[src/rtl/digital_in_pkg.sv]
// digital_in_pkg: command codes, FSM encodings and report word layout shared by digital_in
package digital_in_pkg;
    localparam int DEF_CMD_CONFIG_DIGITAL_IN = 5;
    localparam int DEF_CMD_QUERY_DIGITAL_IN = 6;
    localparam int W1_VALUE_BIT = 0;
    localparam int W1_OVERRUN_BIT = 1;
    typedef enum logic [1:0] {IDLE, CFG_1, QRY_1, QRY_2} cmd_state_e;
    typedef enum logic [2:0] {R_IDLE, R_REQ, R_W0, R_W1, R_W2} rep_state_e;
endpackage

[src/rtl/digital_in_sync_2ff.sv]
// sync_2ff: W-bit two-flop synchronizer for asynchronous inputs
module sync_2ff #(
    parameter int W = 8
) (
    input  logic         clk,
    input  logic         rst,
    input  logic [W-1:0] d,
    output logic [W-1:0] q
);
    logic [W-1:0] meta;
    always_ff @(posedge clk) begin
        if (rst) begin
            meta <= '0;
            q <= '0;
        end else begin
            meta <= d;
            q <= meta;
        end
    end
endmodule

[src/rtl/digital_in.sv]
// digital_in: periodic sampling of gpio pins with change reports sent over the involuntary channel
module digital_in
    import digital_in_pkg::*;
#(
    parameter int NGPIO = 8,
    parameter int CMD_BITS = 8,
    parameter int CMD_CONFIG_DIGITAL_IN = DEF_CMD_CONFIG_DIGITAL_IN,
    parameter int CMD_QUERY_DIGITAL_IN = DEF_CMD_QUERY_DIGITAL_IN
) (
    input  logic                clk,
    input  logic                rst,
    input  logic [31:0]         systime,
    input  logic [31:0]         arg_data,
    output logic                arg_advance,
    input  logic [CMD_BITS-1:0] cmd,
    input  logic                cmd_ready,
    output logic                cmd_done,
    output logic [31:0]         param_data,
    output logic                param_write,
    output logic                invol_req,
    input  logic                invol_grant,
    input  logic [NGPIO-1:0]    gpio_in
);
    localparam int CW = NGPIO > 1 ? $clog2(NGPIO) : 1;

    cmd_state_e state, state_n;
    rep_state_e rstate, rstate_n;
    logic [CW-1:0] channel, last_rep, sel, tx_ch;
    logic [NGPIO-1:0] synced, value, invert, last, first, pending, overrun, hit, qwr, clr;
    logic [31:0] next_time [NGPIO];
    logic [31:0] rest_ticks [NGPIO];
    logic [31:0] stamp [NGPIO];
    logic [31:0] tx_stamp, data_q, word, w1;
    logic tx_val, tx_ovr, take, known, done_n;

    function automatic logic [CW-1:0] rr_pick(input logic [NGPIO-1:0] p, input logic [CW-1:0] from);
        logic [CW-1:0] k;
        rr_pick = from;
        for (int i = NGPIO; i >= 1; i--) begin
            k = CW'((int'(from) + i) % NGPIO);
            if (p[k]) rr_pick = k;
        end
    endfunction

    sync_2ff #(.W(NGPIO)) u_sync (.clk(clk), .rst(rst), .d(gpio_in), .q(synced));

    assign value = synced ^ invert;
    assign arg_advance = 1'b1;

    always_ff @(posedge clk) begin
        if (rst) begin
            state <= IDLE;
            rstate <= R_IDLE;
        end else begin
            state <= state_n;
            rstate <= rstate_n;
        end
    end

    always_comb begin
        known = cmd == CMD_BITS'(CMD_CONFIG_DIGITAL_IN) || cmd == CMD_BITS'(CMD_QUERY_DIGITAL_IN);
        state_n = state == IDLE ? (!cmd_ready ? IDLE :
                                   cmd == CMD_BITS'(CMD_CONFIG_DIGITAL_IN) ? CFG_1 :
                                   cmd == CMD_BITS'(CMD_QUERY_DIGITAL_IN) ? QRY_1 : IDLE) :
                  state == QRY_1 ? QRY_2 : IDLE;
        done_n = state == CFG_1 || state == QRY_2 || (state == IDLE && cmd_ready && !known);
        rstate_n = rstate == R_IDLE ? (|pending ? R_REQ : R_IDLE) :
                   rstate == R_REQ ? (invol_grant ? R_W0 : R_REQ) :
                   rstate == R_W0 ? R_W1 :
                   rstate == R_W1 ? R_W2 : R_IDLE;
        w1 = '0;
        w1[W1_VALUE_BIT] = tx_val;
        w1[W1_OVERRUN_BIT] = tx_ovr;
        word = rstate == R_W0 ? 32'(tx_ch) : rstate == R_W1 ? w1 : tx_stamp;
        invol_req = rstate == R_REQ;
        param_write = rstate == R_W0 || rstate == R_W1 || rstate == R_W2;
        param_data = param_write ? word : data_q;
        sel = rr_pick(pending, last_rep);
        take = rstate == R_IDLE && |pending;
        for (int c = 0; c < NGPIO; c++) begin
            hit[c] = rest_ticks[c] != 0 && systime == next_time[c];
            qwr[c] = (state == QRY_1 || state == QRY_2) && channel == CW'(c);
            clr[c] = take && sel == CW'(c);
        end
    end

    // A query write to a channel takes precedence over that channel's sample in the same cycle
    always_ff @(posedge clk) begin
        if (rst) begin
            channel <= '0;
            last_rep <= '0;
            cmd_done <= 1'b0;
            data_q <= '0;
            tx_ch <= '0;
            tx_val <= 1'b0;
            tx_ovr <= 1'b0;
            tx_stamp <= '0;
            invert <= '0;
            last <= '0;
            first <= '0;
            pending <= '0;
            overrun <= '0;
            for (int c = 0; c < NGPIO; c++) begin
                next_time[c] <= '0;
                rest_ticks[c] <= '0;
                stamp[c] <= '0;
            end
        end else begin
            cmd_done <= done_n;
            if (state == IDLE && cmd_ready) channel <= arg_data[CW-1:0];
            if (state == CFG_1) invert[channel] <= arg_data[0];
            if (param_write) data_q <= word;
            if (take) begin
                tx_ch <= sel;
                tx_val <= last[sel];
                tx_ovr <= overrun[sel];
                tx_stamp <= stamp[sel];
                last_rep <= sel;
            end
            for (int c = 0; c < NGPIO; c++) begin
                if (clr[c]) begin
                    pending[c] <= 1'b0;
                    overrun[c] <= 1'b0;
                end
                if (qwr[c] && state == QRY_1) begin
                    next_time[c] <= arg_data;
                end else if (qwr[c]) begin
                    rest_ticks[c] <= arg_data;
                    first[c] <= 1'b1;
                    pending[c] <= 1'b0;
                    overrun[c] <= 1'b0;
                end else if (hit[c]) begin
                    next_time[c] <= next_time[c] + rest_ticks[c];
                    if (first[c] || value[c] != last[c]) begin
                        pending[c] <= 1'b1;
                        overrun[c] <= (overrun[c] | pending[c]) & ~clr[c];
                        last[c] <= value[c];
                        stamp[c] <= systime;
                        first[c] <= 1'b0;
                    end
                end
            end
        end
    end
endmodule

[config.mk]
export PLATFORM = asap7
export DESIGN_NAME = digital_in
export DESIGN_NICKNAME = d
export VERILOG_FILES = /design/src/rtl/digital_in_pkg.sv /design/src/rtl/digital_in_sync_2ff.sv /design/src/rtl/digital_in.sv
export SDC_FILE = /design/constraint.sdc
export NUM_CORES = 2
export LEC_CHECK = 0
export BUFFER_PORTS_ARGS = -buffer_cell BUFx2_ASAP7_75t_R
export CAP_MARGIN = 20
export CORE_ASPECT_RATIO = 2
export CORE_MARGIN = 2
export CORE_UTILIZATION = 45
export CORNER = TC
export DETAILED_ROUTE_END_ITERATION = 16
export PLACE_DENSITY = 0.63
export SETUP_SLACK_MARGIN = 2.0
export SYNTH_ARGS = -nofsm -noshare
export SYNTH_HDL_FRONTEND = slang
export SYNTH_SLANG_ARGS = --single-unit
[constraint.sdc]
# times in ps, capacitances in fF
create_clock -name clk -period 455 [get_ports clk]
set_clock_uncertainty 20 [all_clocks]
set_input_delay 22.75 -clock clk [delete_from_list [all_inputs] [get_ports clk]]
set_output_delay 22.75 -clock clk [all_outputs]
set_load 2 [all_outputs]
==> results.yml <==
clocking:
  numCtsBuffers: 47
  clk_latency_ps: 102
  clkTransAtPathRegs_ps: 34
  cts.sink_count: 902
  cts-root-buf: "BUFx16f"
  cts_htree_levels: 2
  cts_tree: "built"
  clk_path_buf_depth: 3
layout:
  fillers: 9577
  diodes: 0
  final_common_cell: "DFFHQNx1"
  final_cell_mix: "DFFHQNx1 (898), BUFx3 (820), NAND2x1 (691)"
  syn_to_final_growth_pct: 16.7
  fin_nets: 7565
  fin_area_mm2: 0.00101
  drive_gt1_frac: 0.511
drt:
  drtPass1Iterations: 5
  drtAntennaViolNets: 0
  drtIter0Drc: 1588
  routed_wl_um: 29600
  dr_total_vias: 70400
  routedWlPerCell_um: 3.67
  via_per_inst: 8.71
  drc: 0
critical_path:
  critical_path_arrival_ps: 588
  cp.required_ps: 511
  cp_max_fo: 7
  crit_path_end_kind: "register"
  critical_path_class: "reg -> reg"
  start_kind: "register"
floorplanning:
  fp.dieW_um: 35.0
  start_util: 0.454
  fp.dieH_um: 66.0
  num_rows: 228
  fp.dieArea_mm2: 0.00231
  ioPinCount: 120
  coreArea_mm2: 0.00190
power:
  power_w: 0.00497
  power-per-cell-area_mw_per_mm2: 4940
  irDropWorstVdd_mv: 4.87
  total_leakage_power_nw: 1190
logic_synthesis:
  ys_ff_latch: 902
  yosys.area.top_type: "DFFHQNx1"
  netlist_area_um2: 864
  synth_area_leaders: "DFFHQNx1 (30%), OA211x2 (8.6%), NAND2x1 (7.6%)"
  synth-seq-area-share: 0.305
  netlist_instances: 6615
  ys_types: 49
  ys.flop_type: "DFFHQNx1"
  synth_area_per_cell_um2: 0.131
  synth.top_cell.area_share: 0.305
  synthArstFlopShare: 0
  yosysWarnings: 1
  synth_nets: 6710
placed_design:
  io_buffers: 118
  hpwlAfterDp_um: 20400
  place_area_um2: 930
  gp_congestion: 0.645
global_route:
  grt_pass1_vias: 62700
  grt_overflow_total: 0
  grt_pass1_wl_um: 40400
  grt.total_usage: 0.145
  grt_max_degree: 205
sta:
  rsz0062_at_grt: "true"
  fin_ws_ps: -77.5
  finalCriticalPeriod_ps: 533
  fin_crit_sh: 1.17
  setup_violations: 212
  slew_headroom: 0.176
  setup_tns_ps: -6129
  worst_pin_slew_ps: 264
  slew_violations: 0
  fmaxAchievable_mhz: 1880
  finalHoldViolCount: 0
run_status:
  outcome: "finished, violations left"
  failed_checks: "negative setup slack"
flow_run:
  drv_cap: 0
hold_path:
  hp-class: "in -> reg"
power by group:
group	total, W	internal [W]	switching [W]	leakage [nW]
Clock	0.00219	0.00126	0.000922	43.2
Sequential	0.00237	0.00235	0.0000112	198
Combinational	0.000421	0.000172	0.000248	953
Total	0.00497	0.00379	0.00118	1190
cells in the mapped netlist (all sizes together) (48+ instances only):
cell type / instances
DFFHQN: 902
NAND2: 750
OA211: 635
BUF: 594
INV: 397
AO21: 382
XNOR2: 355
XOR2: 352
MAJ: 241
OR2: 207
OA21: 199
AND2: 181
OR3: 178
AND3: 146
AO32: 142
NOR2: 138
OAI21: 133
OAI22: 116
AND4: 89
AO22: 85
OR4: 68
AND5: 48
sequential cells by signal, summed over array words and instances (netlist names), 32 cells and up:
signal and count:
data_q 32, next_time 256, rest_ticks 256, stamp 256, tx_stamp 32
final timing paths:
kind,start,to,slack (ps),cells past startpoint
worst max-delay path,tx_ch[1],tx_stamp[10],-78,16
worst min-delay path,arg_data[10],next_time[1][74],7,5
worst max register to register,tx_ch[1],tx_stamp[10],-78,16
worst min register to register,u_sync.meta[0],u_sync.q[0],23,1
worst max-delay path: stages (launching register included):
cell and delay (ps):
DFFHQNx1 59, BUFx6f 29, BUFx3 24, OA211x2 33, OR3x1 32, OA211x2 39, OA21x2 25, OA21x2 25
OR3x2 48, BUFx6f 26, BUFx12f 18, BUFx12f 18, AND3x1 19, AO21x1 23, AO21x1 21, AO32x1 31
AOI221x1 16
cell type report:
| cell class | instances | area, um^2 | area share |
|---|---|---|---|
| Timing Repair Buffer | 1393 | 138 | 0.137 |
| Sequential cell | 902 | 263 | 0.261 |
| Inverter | 397 | 17.7 | 0.0176 |
| Multi-Input combinational cell | 4728 | 544 | 0.540 |
| Tie cell | 1 | 0.0437 | 0.0000434 |
| Clock inverter | 19 | 2.67 | 0.00265 |
| Clock buffer | 69 | 25.2 | 0.0250 |
| Tap cell | 571 | 16.7 | 0.0165 |
routing by layer:
| metal | wire (um) | GRT usage | share of wire |
|---|---|---|---|
| M2 | 8010 | 0.256 | 0.27 |
| M3 | 16200 | 0.343 | 0.55 |
| M4 | 3050 | 0.0295 | 0.10 |
| M5 | 2290 | 0.0678 | 0.077 |
| M6 | 18 | 0.000586 | 0.00061 |
| M7 | 67 | 0.00288 | 0.0023 |
cells by family (layout without fill, tap and decap cells):
family / count (synthesis) / count (layout) / share of synthesized area
flops: 902 / 902 / 0.305
xor+xnor: 707 / 707 / 0.131
compound gates: 1889 / 1891 / 0.256
fa+ha+maj: 252 / 252 / 0.0392
other cells: 1 / 1 / 0.0000506
simple gates: 1873 / 1878 / 0.197
buf+inv: 991 / 1878 / 0.0718
stage by stage:
step	utilization	hold slack [ps]	cells	setup WS [ps]
2_1_floorplan	-	8.80	6615	-59.2
3_3_place_gp	0.489	25.6	7590	-83.5
3_5_place_dp	0.489	25.5	7590	-81.3
4_1_cts	0.521	0.153	7997	-71.6
5_1_grt	0.530	6.22	8080	-85.5
6_report	0.530	7.30	8080	-77.5
timing repair:
item,4_1_cts,5_1_grt
resized for setup,175,146
endpoints found under the hold margin,607,0
hold buffers,214,0
setup buffers,74,71
cloned,33,19
pin swaps,151,132
setup endpoints to repair,271,348
No activity file was read; power rests on OpenSTA's default activity.
